This design was run with a modified .lib file in place of the original IHP SG13G2 PDK's. Gate delays, capacitances and power were changed (see the excerpt below), so these are not the results of the original IHP SG13G2. The PDK's .lef, .gds and wire RC files are unchanged.

$ cat config.mk
export PLATFORM = ihp-sg13g2
export DESIGN_NAME = reservation_station_flat
export DESIGN_NICKNAME = d
export VERILOG_FILES = /design/src/rtl/reservation_station_if.sv /design/src/rtl/reservation_station.sv /design/src/flat_wrapper.sv
export SDC_FILE = /design/constraint.sdc
export NUM_CORES = 1
export LEC_CHECK = 0
export ABC_AREA = 0
export BUFFER_PORTS_ARGS = -buffer_cell sg13g2_buf_2
export CAP_MARGIN = 10
export CORE_UTILIZATION = 32
export DETAILED_ROUTE_END_ITERATION = 8
export HOLD_SLACK_MARGIN = 0.06
export LIB_FILES = /design/modified/sg13g2_stdcell_typ_1p20V_25C.lib
export PLACE_DENSITY_LB_ADDON = 0.1
export SLEW_MARGIN = 20
export SYNTH_ARGS = -nofsm -noshare
export SYNTH_HDL_FRONTEND = slang
export SYNTH_SLANG_ARGS = --single-unit
$ cat constraint.sdc
create_clock -name clk -period 3.1 [get_ports clk]
set_input_delay 0.62 -clock clk [delete_from_list [all_inputs] [get_ports clk]]
set_output_delay 0.62 -clock clk [all_outputs]
set_load 0.01 [all_outputs]
$ cat src/rtl/reservation_station_if.sv
// Dispatch/CDB/issue bundle for one reservation station.
// Latency: none (wires only).
// Backpressure: rs_is_full stalls dispatch; fu_ready stalls issue.
interface reservation_station_if #(
  parameter int XLEN   = 32,
  parameter int TAG_W  = 3,
  parameter int FUNC_W = 4
);
  logic              rs_load;
  logic [FUNC_W-1:0] in_func;
  logic [TAG_W-1:0]  in_tag_dest;
  logic              in_ready_src1;
  logic              in_ready_src2;
  logic [XLEN-1:0]   in_value_src1;
  logic [XLEN-1:0]   in_value_src2;
  logic [TAG_W-1:0]  in_tag_src1;
  logic [TAG_W-1:0]  in_tag_src2;
  logic [XLEN-1:0]   in_imm;
  logic [XLEN-1:0]   in_pc;
  logic              rs_is_full;
  logic              cdb_valid;
  logic [TAG_W-1:0]  cdb_tag;
  logic [XLEN-1:0]   cdb_value;
  logic              squash;
  logic              issue_valid;
  logic              fu_ready;
  logic [FUNC_W-1:0] issue_func;
  logic [TAG_W-1:0]  issue_tag_dest;
  logic [XLEN-1:0]   issue_src1;
  logic [XLEN-1:0]   issue_src2;
  logic [XLEN-1:0]   issue_imm;
  logic [XLEN-1:0]   issue_pc;

  modport master (
    output rs_load, in_func, in_tag_dest, in_ready_src1, in_ready_src2,
           in_value_src1, in_value_src2, in_tag_src1, in_tag_src2, in_imm, in_pc,
           cdb_valid, cdb_tag, cdb_value, squash, fu_ready,
    input  rs_is_full, issue_valid, issue_func, issue_tag_dest,
           issue_src1, issue_src2, issue_imm, issue_pc
  );

  modport slave (
    input  rs_load, in_func, in_tag_dest, in_ready_src1, in_ready_src2,
           in_value_src1, in_value_src2, in_tag_src1, in_tag_src2, in_imm, in_pc,
           cdb_valid, cdb_tag, cdb_value, squash, fu_ready,
    output rs_is_full, issue_valid, issue_func, issue_tag_dest,
           issue_src1, issue_src2, issue_imm, issue_pc
  );
endinterface

$ cat src/rtl/reservation_station.sv
// Tomasulo reservation station: holds renamed ops, snoops the CDB, issues oldest ready op.
// Latency: load-to-issue 1 cycle; CDB wakeup-to-issue 1 cycle (0 with RS_CDB_BYPASS_EN).
// Backpressure: rs_is_full from registered state stalls dispatch; issue_* hold while !fu_ready.
module reservation_station #(
  parameter int RS_DEPTH = 4,
  parameter int XLEN     = 32,
  parameter int TAG_W    = 3,
  parameter int FUNC_W   = 4
) (
  input  logic                 clk,
  input  logic                 reset,
  reservation_station_if.slave bus
);
  localparam int IDX_W = $clog2(RS_DEPTH);
  localparam int AGE_W = IDX_W + 1;
  localparam logic [AGE_W-1:0] AGE_MAX = '1;

  typedef struct packed {
    logic             rdy;
    logic [TAG_W-1:0] tag;
    logic [XLEN-1:0]  value;
  } src_t;

  typedef struct packed {
    logic              valid;
    logic [FUNC_W-1:0] func;
    logic [TAG_W-1:0]  tag_dest;
    src_t              src1;
    src_t              src2;
    logic [XLEN-1:0]   imm;
    logic [XLEN-1:0]   pc;
    logic [AGE_W-1:0]  age;
  } entry_t;

  entry_t              ent_q [RS_DEPTH];
  logic [RS_DEPTH-1:0] wake1, wake2, cand;
  logic                full;
  logic [IDX_W-1:0]    free_idx;
  logic                sel_found;
  logic [IDX_W-1:0]    sel_idx;
  logic [AGE_W-1:0]    sel_age;
  logic                fire;
  src_t                new_src1, new_src2;

  // Per-entry CDB tag match on pending sources, and issue eligibility
  always_comb begin
    wake1 = '0;
    wake2 = '0;
    cand  = '0;
    for (int i = 0; i < RS_DEPTH; i++) begin
      wake1[i] = bus.cdb_valid && ent_q[i].valid && !ent_q[i].src1.rdy &&
                 (ent_q[i].src1.tag == bus.cdb_tag);
      wake2[i] = bus.cdb_valid && ent_q[i].valid && !ent_q[i].src2.rdy &&
                 (ent_q[i].src2.tag == bus.cdb_tag);
`ifdef RS_CDB_BYPASS_EN
      cand[i] = ent_q[i].valid && (ent_q[i].src1.rdy || wake1[i]) &&
                (ent_q[i].src2.rdy || wake2[i]);
`else
      cand[i] = ent_q[i].valid && ent_q[i].src1.rdy && ent_q[i].src2.rdy;
`endif
    end
  end

  // Full flag and lowest-index free slot, from registered state only
  always_comb begin
    full     = 1'b1;
    free_idx = '0;
    for (int i = RS_DEPTH - 1; i >= 0; i--) begin
      if (!ent_q[i].valid) begin
        full     = 1'b0;
        free_idx = IDX_W'(i);
      end
    end
  end

  // Oldest candidate wins; strict compare keeps the lowest index on ties
  always_comb begin
    sel_found = 1'b0;
    sel_idx   = '0;
    sel_age   = '0;
    for (int i = 0; i < RS_DEPTH; i++) begin
      if (cand[i] && (!sel_found || ent_q[i].age > sel_age)) begin
        sel_found = 1'b1;
        sel_idx   = IDX_W'(i);
        sel_age   = ent_q[i].age;
      end
    end
  end

  // Issue bus carries the selected entry, all zeros when nothing is offered
  always_comb begin
    bus.rs_is_full     = full;
    bus.issue_valid    = sel_found;
    bus.issue_func     = '0;
    bus.issue_tag_dest = '0;
    bus.issue_src1     = '0;
    bus.issue_src2     = '0;
    bus.issue_imm      = '0;
    bus.issue_pc       = '0;
    if (sel_found) begin
      bus.issue_func     = ent_q[sel_idx].func;
      bus.issue_tag_dest = ent_q[sel_idx].tag_dest;
      bus.issue_src1     = ent_q[sel_idx].src1.value;
      bus.issue_src2     = ent_q[sel_idx].src2.value;
      bus.issue_imm      = ent_q[sel_idx].imm;
      bus.issue_pc       = ent_q[sel_idx].pc;
`ifdef RS_CDB_BYPASS_EN
      if (!ent_q[sel_idx].src1.rdy) bus.issue_src1 = bus.cdb_value;
      if (!ent_q[sel_idx].src2.rdy) bus.issue_src2 = bus.cdb_value;
`endif
    end
  end

  assign fire = sel_found && bus.fu_ready;

  // Incoming operands, captured from the CDB if it broadcasts their producer now
  always_comb begin
    new_src1 = '{rdy: bus.in_ready_src1, tag: bus.in_tag_src1, value: bus.in_value_src1};
    new_src2 = '{rdy: bus.in_ready_src2, tag: bus.in_tag_src2, value: bus.in_value_src2};
    if (bus.cdb_valid && !bus.in_ready_src1 && bus.in_tag_src1 == bus.cdb_tag) begin
      new_src1.rdy   = 1'b1;
      new_src1.value = bus.cdb_value;
    end
    if (bus.cdb_valid && !bus.in_ready_src2 && bus.in_tag_src2 == bus.cdb_tag) begin
      new_src2.rdy   = 1'b1;
      new_src2.value = bus.cdb_value;
    end
  end

  // Entry update: reset/squash clear all; else issue frees, snoop wakes, ages advance, load fills
  always_ff @(posedge clk) begin
    if (reset || bus.squash) begin
      for (int i = 0; i < RS_DEPTH; i++) ent_q[i] <= '0;
    end else begin
      for (int i = 0; i < RS_DEPTH; i++) begin
        if (fire && sel_idx == IDX_W'(i)) begin
          ent_q[i].valid <= 1'b0;
        end else if (ent_q[i].valid) begin
          if (wake1[i]) begin
            ent_q[i].src1.rdy   <= 1'b1;
            ent_q[i].src1.value <= bus.cdb_value;
          end
          if (wake2[i]) begin
            ent_q[i].src2.rdy   <= 1'b1;
            ent_q[i].src2.value <= bus.cdb_value;
          end
          if (ent_q[i].age != AGE_MAX) ent_q[i].age <= ent_q[i].age + 1'b1;
        end else if (bus.rs_load && !full && free_idx == IDX_W'(i)) begin
          ent_q[i] <= '{valid: 1'b1, func: bus.in_func, tag_dest: bus.in_tag_dest,
                        src1: new_src1, src2: new_src2, imm: bus.in_imm,
                        pc: bus.in_pc, age: '0};
        end
      end
    end
  end
endmodule

$ cat src/flat_wrapper.sv
// flat-port wrapper written by rule: the top's interface ports become plain ports
module reservation_station_flat 
#(
  parameter int RS_DEPTH = 4,
  parameter int XLEN     = 32,
  parameter int TAG_W    = 3,
  parameter int FUNC_W   = 4
)
  (clk, reset, bus_rs_load, bus_in_func, bus_in_tag_dest, bus_in_ready_src1, bus_in_ready_src2, bus_in_value_src1, bus_in_value_src2, bus_in_tag_src1, bus_in_tag_src2, bus_in_imm, bus_in_pc, bus_cdb_valid, bus_cdb_tag, bus_cdb_value, bus_squash, bus_fu_ready, bus_rs_is_full, bus_issue_valid, bus_issue_func, bus_issue_tag_dest, bus_issue_src1, bus_issue_src2, bus_issue_imm, bus_issue_pc);
  reservation_station_if #(.XLEN(XLEN), .TAG_W(TAG_W), .FUNC_W(FUNC_W)) bus_i ();
  input  logic clk;
  input  logic reset;
  input wire logic [$bits(bus_i.rs_load)-1:0] bus_rs_load;
  input wire logic [$bits(bus_i.in_func)-1:0] bus_in_func;
  input wire logic [$bits(bus_i.in_tag_dest)-1:0] bus_in_tag_dest;
  input wire logic [$bits(bus_i.in_ready_src1)-1:0] bus_in_ready_src1;
  input wire logic [$bits(bus_i.in_ready_src2)-1:0] bus_in_ready_src2;
  input wire logic [$bits(bus_i.in_value_src1)-1:0] bus_in_value_src1;
  input wire logic [$bits(bus_i.in_value_src2)-1:0] bus_in_value_src2;
  input wire logic [$bits(bus_i.in_tag_src1)-1:0] bus_in_tag_src1;
  input wire logic [$bits(bus_i.in_tag_src2)-1:0] bus_in_tag_src2;
  input wire logic [$bits(bus_i.in_imm)-1:0] bus_in_imm;
  input wire logic [$bits(bus_i.in_pc)-1:0] bus_in_pc;
  input wire logic [$bits(bus_i.cdb_valid)-1:0] bus_cdb_valid;
  input wire logic [$bits(bus_i.cdb_tag)-1:0] bus_cdb_tag;
  input wire logic [$bits(bus_i.cdb_value)-1:0] bus_cdb_value;
  input wire logic [$bits(bus_i.squash)-1:0] bus_squash;
  input wire logic [$bits(bus_i.fu_ready)-1:0] bus_fu_ready;
  output wire logic [$bits(bus_i.rs_is_full)-1:0] bus_rs_is_full;
  output wire logic [$bits(bus_i.issue_valid)-1:0] bus_issue_valid;
  output wire logic [$bits(bus_i.issue_func)-1:0] bus_issue_func;
  output wire logic [$bits(bus_i.issue_tag_dest)-1:0] bus_issue_tag_dest;
  output wire logic [$bits(bus_i.issue_src1)-1:0] bus_issue_src1;
  output wire logic [$bits(bus_i.issue_src2)-1:0] bus_issue_src2;
  output wire logic [$bits(bus_i.issue_imm)-1:0] bus_issue_imm;
  output wire logic [$bits(bus_i.issue_pc)-1:0] bus_issue_pc;
  assign bus_i.rs_load = bus_rs_load;
  assign bus_i.in_func = bus_in_func;
  assign bus_i.in_tag_dest = bus_in_tag_dest;
  assign bus_i.in_ready_src1 = bus_in_ready_src1;
  assign bus_i.in_ready_src2 = bus_in_ready_src2;
  assign bus_i.in_value_src1 = bus_in_value_src1;
  assign bus_i.in_value_src2 = bus_in_value_src2;
  assign bus_i.in_tag_src1 = bus_in_tag_src1;
  assign bus_i.in_tag_src2 = bus_in_tag_src2;
  assign bus_i.in_imm = bus_in_imm;
  assign bus_i.in_pc = bus_in_pc;
  assign bus_i.cdb_valid = bus_cdb_valid;
  assign bus_i.cdb_tag = bus_cdb_tag;
  assign bus_i.cdb_value = bus_cdb_value;
  assign bus_i.squash = bus_squash;
  assign bus_i.fu_ready = bus_fu_ready;
  assign bus_rs_is_full = bus_i.rs_is_full;
  assign bus_issue_valid = bus_i.issue_valid;
  assign bus_issue_func = bus_i.issue_func;
  assign bus_issue_tag_dest = bus_i.issue_tag_dest;
  assign bus_issue_src1 = bus_i.issue_src1;
  assign bus_issue_src2 = bus_i.issue_src2;
  assign bus_issue_imm = bus_i.issue_imm;
  assign bus_issue_pc = bus_i.issue_pc;
  reservation_station #(.RS_DEPTH(RS_DEPTH), .XLEN(XLEN), .TAG_W(TAG_W), .FUNC_W(FUNC_W)) u_core (.clk(clk), .reset(reset), .bus(bus_i));
endmodule
$ cat ihp-sg13g2_excerpts/config.mk
# From ihp-sg13g2/config.mk (excerpt)
# A value set with ?= is a default, which the design's own settings replace.
export DONT_USE_CELLS += \
sg13g2_lgcp_1 \
sg13g2_sighold \
sg13g2_slgcp_1 \
sg13g2_dfrbp_2
export MIN_ROUTING_LAYER    ?= Metal2
export MAX_ROUTING_LAYER    ?= Metal5
$ cat ihp-sg13g2_excerpts/tech.lef
# From ihp-sg13g2/lef/sg13g2_tech.lef (excerpt)
LAYER Metal1
  TYPE ROUTING ;
  DIRECTION HORIZONTAL ;
  PITCH 0.42 ;
  WIDTH 0.16 ;
END Metal1
LAYER Metal2
  TYPE ROUTING ;
  DIRECTION VERTICAL ;
  PITCH 0.48 ;
  WIDTH 0.20 ;
END Metal2
LAYER Metal3
  TYPE ROUTING ;
  DIRECTION HORIZONTAL ;
  PITCH 0.42 ;
  WIDTH 0.20 ;
END Metal3
LAYER Metal4
  TYPE ROUTING ;
  DIRECTION VERTICAL ;
  PITCH 0.48 ;
  WIDTH 0.20 ;
END Metal4
LAYER Metal5
  TYPE ROUTING ;
  DIRECTION HORIZONTAL ;
  PITCH 0.42 ;
  WIDTH 0.20 ;
END Metal5
# From ihp-sg13g2/lef/sg13g2_stdcell.lef (excerpt)
SITE CoreSite
  CLASS CORE ;
  SIZE 0.48 BY 3.78 ;
END CoreSite
$ cat ihp-sg13g2_excerpts/setRC.tcl
# From ihp-sg13g2/setRC.tcl (excerpt)
# kohm/um and pF/um, for estimates until the routed wires are extracted.
set_layer_rc -layer Metal2 -resistance 2.53519E-03 -capacitance 1.69121E-04
set_layer_rc -layer Metal3 -resistance 1.54329E-03 -capacitance 1.82832E-04
set_layer_rc -layer Metal4 -resistance 6.31424E-04 -capacitance 1.66454E-04
set_layer_rc -layer Metal5 -resistance 6.84051E-04 -capacitance 8.57431E-05
set_wire_rc -signal -resistance 2.07259E-03 -capacitance 1.73072E-04
set_wire_rc -clock -resistance 2.48603E-03 -capacitance 1.44812E-04
$ cat ihp-sg13g2_excerpts/modified/cells.lib
/* modified .lib: these are not the original PDK's values */
/* Excerpt of the modified library that the flow read. Cells: for some kinds of gate, the type with
   the most total area after synthesis of the first run. It also covers part of the worst setup path
   after layout of the first run. Delay tables are given for some arcs of that path, cut to the rows
   and columns near its slews and loads. Where several tables fit an arc's edges, the slowest sets
   its delay; tables that set no delay on this path are left out. The other tables are samples, cut
   to their first index points. Other cells, attributes and tables are omitted. */
/* /design/modified/sg13g2_stdcell_typ_1p20V_25C.lib (modified) */
library (sg13g2_stdcell_typ_1p20V_25C) {
  delay_model : table_lookup;
  capacitive_load_unit (1,pf);
  leakage_power_unit : "1pW";
  time_unit : "1ns";
  voltage_unit : "1V";
  input_threshold_pct_fall : 50;
  input_threshold_pct_rise : 50;
  nom_voltage : 1.2;
  output_threshold_pct_fall : 50;
  output_threshold_pct_rise : 50;
  slew_lower_threshold_pct_fall : 20;
  slew_lower_threshold_pct_rise : 20;
  slew_upper_threshold_pct_fall : 80;
  slew_upper_threshold_pct_rise : 80;
  power_lut_template (POWER_7x7ds1) {
    variable_1 : input_transition_time;
    variable_2 : total_output_net_capacitance;
  }
  lu_table_template (TIMING_DELAY_7x7ds1) {
    variable_1 : input_net_transition;
    variable_2 : total_output_net_capacitance;
  }
  power_lut_template (passive_POWER_7x1ds1) {
    variable_1 : input_transition_time;
  }
  cell (sg13g2_a21oi_1) {
    area : 9.072;
    pin (Y) {
      direction : "output";
      function : "!((A1*A2)+B1)";
      timing () {
        related_pin : "B1";
        timing_sense : negative_unate;
        timing_type : combinational;
        when : "(A1 * !A2)";
        cell_rise (TIMING_DELAY_7x7ds1) {
          index_1 ("0.0186, 0.0966, 0.174");
          index_2 ("0.001, 0.0234");
          values ( \
            "0.0455794, 0.183218", \
            "0.0736184, 0.219513", \
            "0.0907047, 0.254125" \
          );
        }
      }
    }
    pin (A1) {
      direction : "input";
      capacitance : 0.0044606;
    }
    pin (A2) {
      direction : "input";
      capacitance : 0.00451325;
    }
    pin (B1) {
      direction : "input";
      capacitance : 0.00425987;
    }
  }
  cell (sg13g2_a22oi_1) {
    area : 10.8486;
    cell_leakage_power : 72.2098;
    pin (Y) {
      direction : "output";
      function : "!((A1*A2)+(B1*B2))";
    }
    pin (A1) {
      direction : "input";
      capacitance : 0.00459334;
    }
    pin (A2) {
      direction : "input";
      capacitance : 0.00458162;
    }
    pin (B1) {
      direction : "input";
      capacitance : 0.00449605;
    }
    pin (B2) {
      direction : "input";
      capacitance : 0.00446278;
    }
  }
  cell (sg13g2_and3_1) {
    area : 12.7008;
    cell_leakage_power : 58.6648;
    pin (X) {
      direction : "output";
      function : "(A*B*C)";
    }
    pin (A) {
      direction : "input";
      capacitance : 0.00324572;
    }
    pin (B) {
      direction : "input";
      capacitance : 0.00321844;
    }
    pin (C) {
      direction : "input";
      capacitance : 0.00322877;
    }
  }
  cell (sg13g2_and4_1) {
    area : 14.5152;
    pin (X) {
      direction : "output";
      function : "(A*B*C*D)";
      timing () {
        related_pin : "D";
        timing_sense : positive_unate;
        timing_type : combinational;
        cell_rise (TIMING_DELAY_7x7ds1) {
          index_1 ("0.0186, 0.0966, 0.174");
          index_2 ("0.001, 0.0234");
          values ( \
            "0.100562, 0.160211", \
            "0.120686, 0.180611", \
            "0.135466, 0.196144" \
          );
        }
      }
    }
    pin (A) {
      direction : "input";
      capacitance : 0.00303331;
    }
    pin (B) {
      direction : "input";
      capacitance : 0.00319461;
    }
    pin (C) {
      direction : "input";
      capacitance : 0.00318872;
    }
    pin (D) {
      direction : "input";
      capacitance : 0.00319891;
    }
  }
  cell (sg13g2_buf_1) {
    area : 7.2576;
    cell_leakage_power : 58.468;
    pin (X) {
      direction : "output";
      function : "A";
    }
    pin (A) {
      direction : "input";
      capacitance : 0.00285187;
    }
  }
  cell (sg13g2_buf_8) {
    area : 23.5872;
    pin (X) {
      direction : "output";
      function : "A";
      timing () {
        related_pin : "A";
        timing_sense : positive_unate;
        timing_type : combinational;
        cell_rise (TIMING_DELAY_7x7ds1) {
          index_1 ("0.0186, 0.0966");
          index_2 ("0.001, 0.1872");
          values ( \
            "0.0536356, 0.123563", \
            "0.0899314, 0.160987" \
          );
        }
      }
    }
    pin (A) {
      direction : "input";
      capacitance : 0.0107929;
    }
  }
  cell (sg13g2_dfrbpq_1) {
    area : 48.9888;
    cell_leakage_power : 224.627;
    pin (Q) {
      direction : "output";
      function : "IQ";
    }
    pin (CLK) {
      direction : "input";
      capacitance : 0.00293586;
      internal_power () {
        rise_power (passive_POWER_7x1ds1) {
          index_1 ("0.0186, 0.0966");
          values ( \
            "0.013919, 0.0134322" \
          );
        }
      }
    }
    pin (D) {
      direction : "input";
      capacitance : 0.0015048;
    }
    pin (RESET_B) {
      direction : "input";
      capacitance : 0.00539186;
    }
    ff (IQ,IQN) {
      clear : "RESET_B'";
      clocked_on : "CLK";
      next_state : "D";
    }
  }
  cell (sg13g2_dfrbpq_2) {
    area : 50.8032;
    pin (Q) {
      direction : "output";
      function : "IQ";
      timing () {
        related_pin : "CLK";
        timing_sense : non_unate;
        timing_type : rising_edge;
        cell_rise (TIMING_DELAY_7x7ds1) {
          index_1 ("0.0186, 0.0966");
          index_2 ("0.001, 0.0468");
          values ( \
            "0.145707, 0.208143", \
            "0.178374, 0.240803" \
          );
        }
      }
    }
    pin (CLK) {
      direction : "input";
      capacitance : 0.0029458;
    }
    pin (D) {
      direction : "input";
      capacitance : 0.00150868;
    }
    pin (RESET_B) {
      direction : "input";
      capacitance : 0.00543856;
    }
    ff (IQ,IQN) {
      clear : "RESET_B'";
      clocked_on : "CLK";
      next_state : "D";
    }
  }
  cell (sg13g2_inv_1) {
    area : 5.4432;
    cell_leakage_power : 49.7725;
    pin (Y) {
      direction : "output";
      function : "!(A)";
      timing () {
        related_pin : "A";
        timing_sense : negative_unate;
        timing_type : combinational;
        cell_rise (TIMING_DELAY_7x7ds1) {
          index_1 ("0.0186, 0.0966, 0.174");
          index_2 ("0.001, 0.0234, 0.039");
          values ( \
            "0.0129558, 0.053485, 0.0807263", \
            "0.025095, 0.0802488, 0.108575", \
            "0.0311594, 0.101449, 0.133079" \
          );
        }
      }
    }
    pin (A) {
      direction : "input";
      capacitance : 0.0030395;
    }
  }
  cell (sg13g2_mux2_1) {
    area : 18.144;
    cell_leakage_power : 152.73;
    pin (X) {
      direction : "output";
      function : "(!S*A0)+(S*A1)";
      timing () {
        related_pin : "S";
        timing_sense : negative_unate;
        timing_type : combinational;
        when : "(A0 * !A1)";
        cell_fall (TIMING_DELAY_7x7ds1) {
          index_1 ("0.0966, 0.174, 0.3294");
          index_2 ("0.001, 0.0234");
          values ( \
            "0.146193, 0.202297", \
            "0.164276, 0.22028", \
            "0.190215, 0.246299" \
          );
        }
      }
    }
    pin (A0) {
      direction : "input";
      capacitance : 0.0035591;
    }
    pin (A1) {
      direction : "input";
      capacitance : 0.0036923;
    }
    pin (S) {
      direction : "input";
      capacitance : 0.0064644;
    }
  }
  cell (sg13g2_nand2_1) {
    area : 7.2576;
    cell_leakage_power : 65.8089;
    pin (Y) {
      direction : "output";
      function : "!(A*B)";
      timing () {
        related_pin : "A";
        timing_sense : negative_unate;
        timing_type : combinational;
        cell_rise (TIMING_DELAY_7x7ds1) {
          index_1 ("0.0186, 0.0966");
          index_2 ("0.001, 0.0234");
          values ( \
            "0.0131764, 0.050379", \
            "0.0253492, 0.0751175" \
          );
        }
      }
      internal_power () {
        related_pin : "B";
        rise_power (POWER_7x7ds1) {
          index_1 ("0.0186, 0.0966, 0.174");
          index_2 ("0.001, 0.0234");
          values ( \
            "0.00245523, 0.00264093", \
            "0.00226322, 0.00246959", \
            "0.00240965, 0.00239197" \
          );
        }
      }
    }
    pin (A) {
      direction : "input";
      capacitance : 0.00352083;
    }
    pin (B) {
      direction : "input";
      capacitance : 0.00363331;
    }
  }
  cell (sg13g2_nor2_1) {
    area : 7.2576;
    cell_leakage_power : 58.8757;
    pin (Y) {
      direction : "output";
      function : "!(A+B)";
    }
    pin (A) {
      direction : "input";
      capacitance : 0.00319271;
    }
    pin (B) {
      direction : "input";
      capacitance : 0.00306501;
    }
  }
  cell (sg13g2_nor2_2) {
    area : 10.8864;
    pin (Y) {
      direction : "output";
      function : "!(A+B)";
      timing () {
        related_pin : "B";
        timing_sense : negative_unate;
        timing_type : combinational;
        cell_rise (TIMING_DELAY_7x7ds1) {
          index_1 ("0.0186, 0.0966");
          index_2 ("0.001, 0.0234");
          values ( \
            "0.0242275, 0.0774674", \
            "0.0402362, 0.103929" \
          );
        }
      }
    }
    pin (A) {
      direction : "input";
      capacitance : 0.00609349;
    }
    pin (B) {
      direction : "input";
      capacitance : 0.00588454;
    }
  }
  cell (sg13g2_o21ai_1) {
    area : 9.072;
    cell_leakage_power : 50.656;
    pin (Y) {
      direction : "output";
      function : "!((A1+A2)*B1)";
      timing () {
        related_pin : "A1";
        timing_sense : negative_unate;
        timing_type : combinational;
        cell_rise (TIMING_DELAY_7x7ds1) {
          index_1 ("0.0186, 0.0966, 0.174");
          index_2 ("0.001, 0.0234");
          values ( \
            "0.0481259, 0.161011", \
            "0.0686508, 0.184343", \
            "0.0819965, 0.204311" \
          );
        }
      }
      internal_power () {
        related_pin : "B1";
        rise_power (POWER_7x7ds1) {
          index_1 ("0.0186, 0.0966");
          index_2 ("0.001, 0.0234");
          values ( \
            "0.00198506, 0.00258703", \
            "0.00180529, 0.00231037" \
          );
        }
      }
    }
    pin (A1) {
      direction : "input";
      capacitance : 0.00387728;
    }
    pin (A2) {
      direction : "input";
      capacitance : 0.00384169;
    }
    pin (B1) {
      direction : "input";
      capacitance : 0.00369107;
    }
  }
  cell (sg13g2_or2_1) {
    area : 9.072;
    cell_leakage_power : 90.767;
    pin (X) {
      direction : "output";
      function : "(A+B)";
      timing () {
        related_pin : "B";
        timing_sense : positive_unate;
        timing_type : combinational;
        cell_rise (TIMING_DELAY_7x7ds1) {
          index_1 ("0.0186, 0.0966, 0.174");
          index_2 ("0.001, 0.0234");
          values ( \
            "0.0307925, 0.0695114", \
            "0.0509551, 0.0900853", \
            "0.0635979, 0.103225" \
          );
        }
      }
    }
    pin (A) {
      direction : "input";
      capacitance : 0.00311063;
    }
    pin (B) {
      direction : "input";
      capacitance : 0.00289437;
    }
  }
  cell (sg13g2_tiehi) {
    area : 7.2576;
    cell_leakage_power : 25.5491;
    pin (L_HI) {
      direction : "output";
      function : "1";
    }
  }
  cell (sg13g2_xnor2_1) {
    area : 14.5152;
    cell_leakage_power : 112.965;
    pin (Y) {
      direction : "output";
      function : "!(A^B)";
      timing () {
        related_pin : "A";
        timing_sense : non_unate;
        timing_type : combinational;
        cell_rise (TIMING_DELAY_7x7ds1) {
          index_1 ("0.0186, 0.0966, 0.174");
          index_2 ("0.001, 0.0234");
          values ( \
            "0.0527642, 0.180823", \
            "0.0794797, 0.212026", \
            "0.0960758, 0.238976" \
          );
        }
      }
    }
    pin (A) {
      direction : "input";
      capacitance : 0.0059591;
    }
    pin (B) {
      direction : "input";
      capacitance : 0.00539361;
    }
  }
}
Results with the modified .lib:
# Cells and area after synthesis of the first run, for the excerpt's cell types
[synth_cells_by_type] cell_type="dfrbpq_1" n=588 total_area_um2=28805.4
[synth_cells_by_type] cell_type="o21ai_1" n=461 total_area_um2=4182.2
[synth_cells_by_type] cell_type="nand2_1" n=545 total_area_um2=3955.4
[synth_cells_by_type] cell_type="mux2_1" n=201 total_area_um2=3646.9
[synth_cells_by_type] cell_type="a22oi_1" n=258 total_area_um2=2798.9
[synth_cells_by_type] cell_type="inv_1" n=495 total_area_um2=2694.4
[synth_cells_by_type] cell_type="buf_1" n=296 total_area_um2=2148.2
[synth_cells_by_type] cell_type="buf_8" n=26 total_area_um2=613.3
[synth_cells_by_type] cell_type="xnor2_1" n=19 total_area_um2=275.8
[synth_cells_by_type] cell_type="a21oi_1" n=17 total_area_um2=154.2
[synth_cells_by_type] cell_type="nor2_1" n=16 total_area_um2=116.1
[synth_cells_by_type] cell_type="and3_1" n=7 total_area_um2=88.9
[synth_cells_by_type] cell_type="or2_1" n=5 total_area_um2=45.4
[synth_cells_by_type] cell_type="and4_1" n=1 total_area_um2=14.5
[synth_cells_by_type] cell_type="tiehi" n=1 total_area_um2=7.3
[synth_cells_by_type] cell_type="other types (17)" n=596 total_area_um2=6649.8
[synth_cells_by_type] cell_type="total" n=3532 total_area_um2=56196.7

# Slew, load and delay along the final worst setup path of the first run
# Extracted parasitics: loads include the wires, and delays are computed at the effective capacitance, not at the whole load.
[layout_launch] path_type="register to output" launch_clk_at_ns=0.3524
[layout_arcs] cell_type="dfrbpq_2" arc="CLK to Q" edge_in_out="rise to rise" wire_delay_in_ns=0.0000 input_transition_ns=0.0251 fanout=5 output_load_pF=0.0260 arc_delay_ns=0.1823
[layout_arcs] cell_type="buf_2" arc="A to X" edge_in_out="rise to rise" wire_delay_in_ns=0.0004 input_transition_ns=0.0559 fanout=2 output_load_pF=0.0099 arc_delay_ns=0.0842
[layout_arcs] cell_type="and4_1" arc="D to X" edge_in_out="rise to rise" wire_delay_in_ns=0.0001 input_transition_ns=0.0313 fanout=4 output_load_pF=0.0195 arc_delay_ns=0.1530
[layout_arcs] cell_type="or2_1" arc="B to X" edge_in_out="rise to rise" wire_delay_in_ns=0.0002 input_transition_ns=0.0735 fanout=3 output_load_pF=0.0183 arc_delay_ns=0.0750
[layout_arcs] cell_type="a221oi_1" arc="A2 to Y" edge_in_out="rise to fall" wire_delay_in_ns=0.0001 input_transition_ns=0.0485 fanout=1 output_load_pF=0.0053 arc_delay_ns=0.0899
[layout_arcs] cell_type="a21oi_1" arc="B1 to Y" edge_in_out="fall to rise" wire_delay_in_ns=0.0000 input_transition_ns=0.0900 fanout=2 output_load_pF=0.0152 arc_delay_ns=0.1634
[layout_arcs] cell_type="a21oi_2" arc="A2 to Y" edge_in_out="rise to fall" wire_delay_in_ns=0.0002 input_transition_ns=0.1575 fanout=4 output_load_pF=0.0209 arc_delay_ns=0.1381
[layout_arcs] cell_type="nor2_2" arc="B to Y" edge_in_out="fall to rise" wire_delay_in_ns=0.0002 input_transition_ns=0.0925 fanout=2 output_load_pF=0.0191 arc_delay_ns=0.0903
[layout_arcs] cell_type="buf_4" arc="A to X" edge_in_out="rise to rise" wire_delay_in_ns=0.0002 input_transition_ns=0.0800 fanout=4 output_load_pF=0.0399 arc_delay_ns=0.1300
[layout_arcs] cell_type="buf_8" arc="A to X" edge_in_out="rise to rise" wire_delay_in_ns=0.0007 input_transition_ns=0.0539 fanout=8 output_load_pF=0.1003 arc_delay_ns=0.1043
[layout_arcs] cell_type="buf_1" arc="A to X" edge_in_out="rise to rise" wire_delay_in_ns=0.0035 input_transition_ns=0.0608 fanout=5 output_load_pF=0.0376 arc_delay_ns=0.1664
[layout_arcs] cell_type="mux2_1" arc="S to X" edge_in_out="rise to fall" wire_delay_in_ns=0.0001 input_transition_ns=0.1523 fanout=1 output_load_pF=0.0105 arc_delay_ns=0.1830
[layout_arcs] cell_type="a221oi_1" arc="B2 to Y" edge_in_out="fall to rise" wire_delay_in_ns=0.0002 input_transition_ns=0.0468 fanout=1 output_load_pF=0.0140 arc_delay_ns=0.2408
[layout_arcs] cell_type="buf_2" arc="A to X" edge_in_out="rise to rise" wire_delay_in_ns=0.0002 input_transition_ns=0.2402 fanout=1 output_load_pF=0.0172 arc_delay_ns=0.1526
[layout_path_end] arrival_time_ns=2.3120 required_ns=2.4800 path_slack_ns=0.1680

Results with the modified .lib:
==> results.py, run 1 <==
metrics = {
    "sta": {
        "fin_ws_ps": 168,
        "drv_fanout": 1,
        "drv_slew": 0,
        "max_freq_mhz": 341,
        "setup_viol": 0,
        "finalHoldViolCount": 0,
        "hold_ws_ps": 218,
        "post-route-min-period_ps": 2930,
        "slew_headroom": 0.557,
        "worstMarginPinSlew_ps": 1110,
        "skew_ps": 15.9,
        "fin_crit_sh": 0.946,
        "rsz0062_at_grt": "yes",
    },
    "power_and_ir_drop": {
        "power_density_nw_per_um2": 336,
        "peakVddDrop_uv": 24900,
        "p_leak_nw": 3090,
        "total_power_mw": 23.2,
    },
    "setup_path": {
        "cp-end-kind": "output pin",
        "cp.required_ps": 2480,
        "crit_type": "register to output pin",
        "rr_startpoint": "u_core.ent_q[0][146]",
        "start_kind": "register",
        "cp_max_fo": 8,
        "rrSetupSlack_ps": 910,
        "reg2reg_depth": 9,
        "reg2reg_to": "u_core.ent_q[0][108]",
        "worstPathArrival_ps": 2310,
    },
    "clock_network": {
        "cts_max_path_buffers": 3,
        "cts_made_buffers": 91,
        "htreeDepth": 4,
        "cts_sinks": 588,
        "worst_skew_pair.late_latency_ps": 360,
        "root_buffer": "buf_16",
        "cts.clk_slew.worst_paths_ps": 30,
        "hold_buffers": 0,
        "cts_tree": "built",
    },
    "drt": {
        "wl_per_cell_um": 31.9,
        "drt_pass1_iterations": 5,
        "wirelength_um": 150000,
        "vias": 27100,
        "via_per_inst": 5.78,
        "drtAntennaViolNets": 0,
        "drcViolationCount": 0,
        "drtIter0Drc": 1382,
    },
    "layout": {
        "layout_commonest_cell": "tiehi",
        "largest_register_ffs": 588,
        "antennaDiodeCount": 0,
        "num-fill-cells": 11200,
        "reg_top3": "u_core.ent_q: 588 flops",
        "nNetsFinal": 4869,
        "area_growth_pct": 22.6,
        "largest_register": "u_core.ent_q",
        "final_cell_mix": "588 x tiehi, 578 x dfrbpq_1, 545 x nand2_1",
        "fin_util": 0.396,
        "drive_gt1_frac": 0.115,
    },
    "hold_path": {
        "hold_end": "u_core.ent_q[3][126]",
        "worstHoldStart": "u_core.ent_q[3][126]",
        "hold_depth": 2,
        "hold_path_class": "register to register",
    },
    "synthesis": {
        "syn_area_um2": 56200,
        "yosysUniqueCellTypes": 32,
        "ys_ff_latch": 588,
        "syn_inst": 3532,
        "yosys_warnings": 1,
        "ys_seq_area_frac": 0.513,
        "synth_area_per_cell_um2": 15.9,
        "synth_ff_type": "dfrbpq_1",
    },
    "die": {
        "start_util": 0.323,
        "die_w_um": 454,
        "num_tap_cells": 0,
        "fp.dieH_um": 454,
        "rows": 110,
        "core_um2": 174000,
        "pin_count": 321,
        "die-area_um2": 206000,
    },
    "place": {
        "port_buffers": 320,
        "pre_cts_ws_ps": 151,
        "hpwl_um": 117000,
        "gp_congestion": 0.520,
    },
    "global_routing": {
        "grt_overflow": 0,
        "grt_pass1_vias": 28200,
        "grt_pass1_wl_um": 217000,
        "grt_max_degree": 17,
        "grt_usage": 0.0918,
        "grt_antenna_before_repair": 4,
    },
    "run": {
        "maxCapViolations": 0,
    },
    "run_status": {
        "violations": "max-fanout violations",
        "status": "complete, but fails checks",
    },
}
-- what timing repair did --
| item | CTS | global route |
|---|---|---|
| pin swaps | 4 | 24 |
| setup endpoints to repair | 132 | 133 |
| resized for setup | 22 | 65 |
| endpoints found under the hold margin | 0 | 0 |
| cloned | 0 | 0 |
| setup buffers | 8 | 19 |
-- worst max path at each step --
stage	to	start
floorplan	bus_issue_imm[12]	u_core.ent_q[1][146]
global placement	bus_issue_imm[14]	u_core.ent_q[0][2]
detailed placement	bus_issue_imm[11]	u_core.ent_q[0][146]
CTS	bus_issue_imm[11]	u_core.ent_q[1][102]
global route	bus_issue_src1[31]	u_core.ent_q[1][102]
finish	bus_issue_src1[13]	u_core.ent_q[1][102]
-- layout make-up --
class                      count  area [µm²]  area share
tie                          588        4270      0.0619
timing repair buffer         828        7340       0.106
sequential                   588       28800       0.418
clock inverter                 1        10.9    0.000158
clock buffer                  97        4400      0.0638
inverter                     495        2690      0.0391
multi-input combinational   2093       21400       0.310
-- metrics by stage --
step                instance area, µm²  std cells  setup TNS, ps
floorplan                        60500       4119              0
global placement                 63900       4566              0
detailed placement               63900       4566              0
CTS                              68400       4672          -15.6
global route                     68900       4690          -43.0
finish                           68900       4690              0
-- power breakdown --
part           switching (mW)  internal, mW
sequential             0.0331          13.1
clock                    2.73          6.55
combinational           0.522         0.236
-- metal layers --
layer	vias up	global-route usage	wire length (µm)
Metal1	14200	-	-
Metal2	12500	0.206	73800
Metal3	399	0.163	72700
Metal4	12	0.000321	2980
Metal5	-	0.000245	178
-- kinds of logic after synthesis --
kind of cell	synth area share
and+or+nand+nor	0.141
AOI/OAI and AO/OA	0.165
xor gates and xnor gates	0.00827
DFF	0.513
other	0.000129
buffers and inverters	0.107
muxes	0.0649
-- critical path, cell delays in order (launching register included) --
cell      delay, ps
dfrbpq_2        180
buf_2            80
and4_1          150
or2_1            70
a221oi_1         90
a21oi_1         160
a21oi_2         140
nor2_2           90
buf_4           130
buf_8           100
buf_1           170
mux2_1          180
a221oi_1        240
buf_2           150
-- Yosys cell counts, drive strengths merged (9+ instances only) --
library cell	n	area (µm²)
dfrbpq	588	28800
nand2	545	3960
inv	495	2690
o21ai	461	4180
buf	355	3340
nand3	334	3030
a22oi	258	2800
mux2	201	3650
a221oi	140	2030
a21oi	19	183
xnor2	19	276
nor2	16	116
xor2	13	189
nor3	12	109
nand2b	11	99.8
nand3b	11	140
nor4	10	109
nand4	9	98.0
Power figures use the tool's default switching activity.
==> run 2, diff against run 1 <==
--- a/config.mk
+++ b/config.mk
@@ -9,6 +9,7 @@
 export BUFFER_PORTS_ARGS = -buffer_cell sg13g2_buf_2
 export CAP_MARGIN = 10
 export CORE_UTILIZATION = 32
+export CTS_BUF_LIST = sg13g2_buf_2 sg13g2_buf_4 sg13g2_buf_8
 export DETAILED_ROUTE_END_ITERATION = 8
 export HOLD_SLACK_MARGIN = 0.06
 export LIB_FILES = /design/modified/sg13g2_stdcell_typ_1p20V_25C.lib
Results with the modified .lib:
==> run 2 against run 1 <==
Compared with the run above:
- the flow still finishes with violations (max-fanout violations)
- design area decreased by 2.6%
- final cell count grew 0.15%
- clock power fell by 40%
- sequential power about the same
- utilization down 1.0 points
- combinational power about the same
- critical path depth is 1 lower
- worst hold slack better by 2.2 ps
- critical endpoint is now bus_issue_src1[28]
- largest power group unchanged
- highest routed layer unchanged
==> results.py, run 2 (same netlist as run 1, synthesis figures left out) <==
metrics = {
    "clock_network": {
        "cts_made_buffers": 91,
        "cts_max_path_buffers": 3,
        "hold_buffers": 0,
        "cts_sinks": 588,
        "cts_tree": "built",
        "htreeDepth": 4,
        "root_buffer": "buf_8",
        "worst_skew_pair.late_latency_ps": 400,
        "cts.clk_slew.worst_paths_ps": 30,
    },
    "setup_path": {
        "rr_startpoint": "u_core.ent_q[0][146]",
        "max_stage_delay_ps": 340,
        "cp.required_ps": 2480,
        "cpMostUsedCell": "buf_2",
        "critPathTopFamily": "compound AO/OA/AOI/OAI gates",
        "worstPathArrival_ps": 2320,
        "path_buf_inv": 4,
        "path_cells": "and4_2 > a22oi_1 > buf_2 > and2_1 > a21o_1 > nor2_2 > mux2_1 > a21o_2 > buf_16 > buf_8 > a221oi_1 > buf_2",
        "cp_max_fo": 8,
        "start_kind": "register",
        "cp_slowest_cell": "a221oi_1",
        "cp-end-kind": "output pin",
        "critical_path.startpoint": "u_core.ent_q[0][102]",
        "crit_type": "register to output pin",
    },
    "drt": {
        "drtAntennaViolNets": 0,
        "wirelength_um": 150000,
        "drt_pass1_iterations": 5,
        "route.metal3.wl_um": 72700,
        "route.layer.metal2.wl_um": 74200,
        "via_per_inst": 5.77,
        "wl_metal4_um": 2640,
        "vias": 27100,
        "drcViolationCount": 0,
        "wl_per_cell_um": 31.9,
        "drtIter0Drc": 1311,
    },
    "power_and_ir_drop": {
        "p_leak_nw": 3110,
        "power_density_nw_per_um2": 290,
        "peakVddDrop_uv": 9640,
    },
    "layout": {
        "fin_area_um2": 67100,
        "reg_top3": "u_core.ent_q: 588 flops",
        "layout_commonest_cell": "tiehi",
        "drive_gt1_frac": 0.116,
        "num-fill-cells": 11300,
        "largest_register_ffs": 588,
        "nNetsFinal": 4874,
        "area_growth_pct": 19.4,
        "final_cell_mix": "588 x tiehi, 578 x dfrbpq_1, 545 x nand2_1",
        "largest_register": "u_core.ent_q",
        "antennaDiodeCount": 0,
    },
    "place": {
        "port_buffers": 320,
        "gp_congestion": 0.520,
        "hpwl_um": 117000,
        "placement.cell_area_um2": 63900,
    },
    "global_routing": {
        "grt_pass1_wl_um": 217000,
        "grt_max_degree": 17,
        "grt_pass1_vias": 28200,
        "grt_usage": 0.0916,
        "grt_antenna_before_repair": 4,
        "grt_overflow": 0,
    },
    "die": {
        "rows": 110,
        "fp.dieH_um": 454,
        "num_tap_cells": 0,
        "core_um2": 174000,
        "die-area_um2": 206000,
        "die_w_um": 454,
        "pin_count": 321,
        "start_util": 0.323,
    },
    "run_status": {
        "violations": "max-fanout violations",
        "status": "complete, but fails checks",
    },
    "sta": {
        "setup_viol": 0,
        "slew_headroom": 0.542,
        "fin_crit_sh": 0.949,
        "hold_ws_ps": 220,
        "rsz0062_at_grt": "yes",
        "finalHoldViolCount": 0,
        "worstMarginPinSlew_ps": 1150,
        "skew_ps": 10.8,
        "drv_fanout": 1,
        "post-route-min-period_ps": 2940,
        "drv_slew": 0,
        "max_freq_mhz": 340,
    },
    "run": {
        "maxCapViolations": 0,
    },
    "hold_path": {
        "hold_path_class": "register to register",
        "worstHoldStart": "u_core.ent_q[3][126]",
    },
}
==> run 2: changes by cell type in the layout (fill, tap and decap cells not counted), sizes merged <==
cell,change
buf,+5
inv,+2
==> run 2: cell type report <==
cell class | instances | area, µm² | share of cell area
tie | 588 | 4270 | 0.0636
sequential | 588 | 28800 | 0.430
timing repair buffer | 833 | 7620 | 0.114
multi-input combinational | 2093 | 21400 | 0.319
clock buffer | 97 | 2290 | 0.0341
clock inverter | 3 | 18.1 | 0.000270
inverter | 495 | 2690 | 0.0402
==> run 2: timing repair <==
item / 4_1_cts / 5_1_grt
pin swaps: 7 / 40
setup endpoints to repair: 133 / 129
cloned: 0 / 0
gates resized for setup: 30 / 84
setup buffers: 7 / 24
==> run 2: final timing paths <==
path / end / slack, ps / depth (start not counted)
worst max-delay path: bus_issue_src1[28] / 160 / 12
worst min-delay path: u_core.ent_q[3][126] / 220 / 2
worst max register to register: u_core.ent_q[0][107] / 940 / 9
worst min register to register: u_core.ent_q[3][126] / 220 / 2
==> run 2: report_power, final <==
| group | internal [mW] | switching (mW) | total (mW) |
|---|---|---|---|
| sequential | 13.1 | 0.0333 | 13.1 |
| combinational | 0.236 | 0.522 | 0.758 |
| clock | 3.32 | 2.26 | 5.58 |
==> run 2: routing by layer <==
metal   vias to the layer above  part of all wire  track usage
Metal3                      339              0.49        0.163
Metal5                        -           0.00038            0
Metal4                        8             0.018            0
Metal2                    12500              0.50        0.206
Metal1                    14200                 -            -
==> run 2: worst register-to-register path, stage delays in order (launching register included) <==
cell and delay (ps):
dfrbpq_2 190, buf_2 120, inv_1 60, nand2_1 170, nor2_1 150, nor3_1 640
buf_2 330, buf_1 250, a22oi_1 110, nand2_1 30
==> run 2: metrics by stage <==
stage	total power, mW	util	instances	setup TNS, ps	setup slack (ps)
floorplan	13.7	-	4119	0	841
global placement	14.0	0.367	4566	0	160
detailed placement	14.0	0.367	4566	0	151
CTS	19.5	0.381	4673	0	4.76
global route	19.9	0.386	4697	-79.0	-48.5
finish	19.4	0.386	4697	0	159
==> run 3, diff against run 2 <==
--- a/config.mk
+++ b/config.mk
@@ -11,6 +11,7 @@
 export CORE_UTILIZATION = 32
 export CTS_BUF_LIST = sg13g2_buf_2 sg13g2_buf_4 sg13g2_buf_8
 export DETAILED_ROUTE_END_ITERATION = 8
+export GPL_TIMING_DRIVEN = 0
 export HOLD_SLACK_MARGIN = 0.06
 export LIB_FILES = /design/modified/sg13g2_stdcell_typ_1p20V_25C.lib
 export PLACE_DENSITY_LB_ADDON = 0.1
==> constraint.sdc (replaced) <==
create_clock -name clk -period 3.1 [get_ports clk]
set_input_delay 0.62 -clock clk [delete_from_list [all_inputs] [get_ports clk]]
set_output_delay 0.62 -clock clk [all_outputs]
set_load 0.05 [all_outputs]
Results with the modified .lib:
==> run 3 against run 2 <==
Compared with the run above:
- the run ends with max-fanout violations, negative setup slack unresolved
- final cell count increased by 3.7%
- combinational power increased by 9.9%
- sequential power about the same
- fmax decreased by 12%
- worst hold slack about the same
- clock power about the same
- largest power group unchanged
==> results.py, run 3 (same netlist as run 1, synthesis figures left out) <==
metrics = {
    "place": {
        "gp_congestion": 0.517,
        "port_buffers": 284,
        "hpwl_um": 146000,
        "placement.cell_area_um2": 65200,
    },
    "clock_network": {
        "cts.clk_slew.worst_paths_ps": 40,
        "htreeDepth": 4,
        "cts_sinks": 588,
        "hold_buffers": 0,
        "root_buffer": "buf_8",
        "cts_max_path_buffers": 3,
        "cts_tree": "built",
        "worst_skew_pair.late_latency_ps": 410,
        "cts_made_buffers": 91,
    },
    "hold_path": {
        "worstHoldStart": "u_core.ent_q[3][133]",
        "hold_end": "u_core.ent_q[3][133]",
        "hold_depth": 2,
        "hold_path_class": "register to register",
    },
    "sta": {
        "max_freq_mhz": 300,
        "skew_ps": 27.6,
        "setup_viol": 102,
        "fin_crit_sh": 1.07,
        "finalHoldViolCount": 0,
        "drv_fanout": 1,
        "drv_slew": 0,
        "slew_headroom": 0.828,
        "rsz0062_at_grt": "yes",
        "fin_ws_ps": -228,
        "post-route-min-period_ps": 3330,
        "worstMarginPinSlew_ps": 432,
    },
    "setup_path": {
        "cp_max_fo": 6,
        "worstPathArrival_ps": 2710,
        "rrSetupSlack_ps": 640,
        "start_kind": "register",
        "cp-end-kind": "output pin",
        "reg2reg_to": "u_core.ent_q[0][50]",
        "crit_type": "register to output pin",
        "reg2reg_depth": 13,
        "critical_path.startpoint": "u_core.ent_q[0][1]",
        "cp.required_ps": 2480,
        "rr_startpoint": "u_core.ent_q[0][146]",
        "cp_slowest_cell": "a221oi_1",
        "path_cells": "buf_16 > nand4_1 > a22oi_1 > buf_2 > buf_8 > buf_1 > a221oi_1 > nand3_1 > buf_1 > nand2_2 > mux2_1 > a21o_1 > buf_8 > buf_16 > buf_16 > buf_16 > buf_16 > buf_16 > buf_4 > a221oi_1 > buf_2",
        "max_stage_delay_ps": 300,
        "cpMostUsedCell": "buf_16",
    },
    "global_routing": {
        "grt_overflow": 0,
        "grt_pass1_vias": 29500,
        "grt_usage": 0.113,
        "grt_antenna_before_repair": 7,
        "grt_max_degree": 17,
        "grt_pass1_wl_um": 255000,
    },
    "drt": {
        "drtIter0Drc": 1857,
        "wirelength_um": 184000,
        "drt_pass1_iterations": 5,
        "via_per_inst": 5.97,
        "drcViolationCount": 0,
        "drtAntennaViolNets": 0,
        "wl_per_cell_um": 37.8,
        "vias": 29100,
    },
    "layout": {
        "largest_register_ffs": 588,
        "nNetsFinal": 5049,
        "final_cell_mix": "588 x tiehi, 582 x dfrbpq_1, 559 x buf_1",
        "largest_register": "u_core.ent_q",
        "area_growth_pct": 25.9,
        "fin_util": 0.407,
        "reg_top3": "u_core.ent_q: 588 flops",
        "drive_gt1_frac": 0.117,
        "antennaDiodeCount": 0,
        "fin_area_um2": 70800,
        "layout_commonest_cell": "tiehi",
    },
    "die": {
        "pin_count": 321,
        "fp.dieH_um": 454,
        "num_tap_cells": 0,
        "start_util": 0.323,
        "rows": 110,
        "die-area_um2": 206000,
        "die_w_um": 454,
        "core_um2": 174000,
    },
    "run_status": {
        "violations": "max-fanout violations, negative setup slack",
        "status": "complete, but fails checks",
    },
    "power_and_ir_drop": {
        "total_power_mw": 19.5,
        "p_leak_nw": 3060,
        "power_density_nw_per_um2": 276,
        "peakVddDrop_uv": 14800,
    },
    "run": {
        "maxCapViolations": 0,
    },
}
==> run 3: cell types whose count changed in the layout (fill, tap and decap cells not counted), moves of 3 or more <==
cell      change
dfrbpq_2      -4
buf_16       +45
buf_8        +40
dfrbpq_1      +4
buf_2        -92
buf_4        +26
nor2_2        +3
buf_1       +156
nor2_1        -3
==> run 3: per-stage QoR <==
stage	worst slack [ps]	std cells	setup TNS (ps)	hold WS, ps
floorplan	476	4119	0	206
global placement	168	4403	0	211
detailed placement	-1170	4704	-83990	214
CTS	-301	4855	-20210	222
global route	-393	4870	-35680	227
finish	-228	4870	-9480	220
==> run 3: final cells by class <==
| type | instances | area (µm²) |
|---|---|---|
| buffer | 339 | 3200 |
| clock buffer | 97 | 2290 |
| clock inverter | 1 | 10.9 |
| fill | 11200 | 103000 |
| inverter | 495 | 2690 |
| multi-input combinational | 2093 | 21400 |
| sequential | 588 | 28800 |
| tie | 588 | 4270 |
| timing repair buffer | 669 | 8080 |
==> run 3: routing by layer <==
metal   up-vias  GRT usage  wire length (µm)
Metal1    14600          -                 -
Metal2    13600      0.261             88900
Metal3      857      0.190             85500
Metal4       20    0.00573              9470
Metal5        -   0.000539               299
==> run 3: worst max path at each step <==
stage and to:
3_3_place_gp bus_issue_src1[25], 4_1_cts bus_issue_pc[0], 2_1_floorplan bus_issue_imm[12], 3_5_place_dp bus_issue_pc[0], 6_report bus_issue_imm[26], 5_1_grt bus_issue_pc[0]
==> run 3: worst max-delay path, delay by kind of cell, from the launching register on <==
| kind | cells | cell delay, ps |
|---|---|---|
| buffers and inverters | 13 | 1200 |
| muxes | 1 | 100 |
| DFF | 1 | 200 |
| AOI/OAI and AO/OA | 4 | 620 |
| and+or+nand+nor | 3 | 150 |
==> run 3: where the power goes <==
| part | total, mW | internal [mW] | switching [mW] |
|---|---|---|---|
| combinational | 0.833 | 0.252 | 0.580 |
| sequential | 13.1 | 13.1 | 0.0312 |
| clock | 5.60 | 3.32 | 2.27 |
==> run 3: what timing repair did <==
item	4_1_cts	5_1_grt
pin swaps	83	72
setup buffers	63	25
hold endpoints to repair	0	0
resized for setup	302	63
endpoints found under the setup margin	135	135
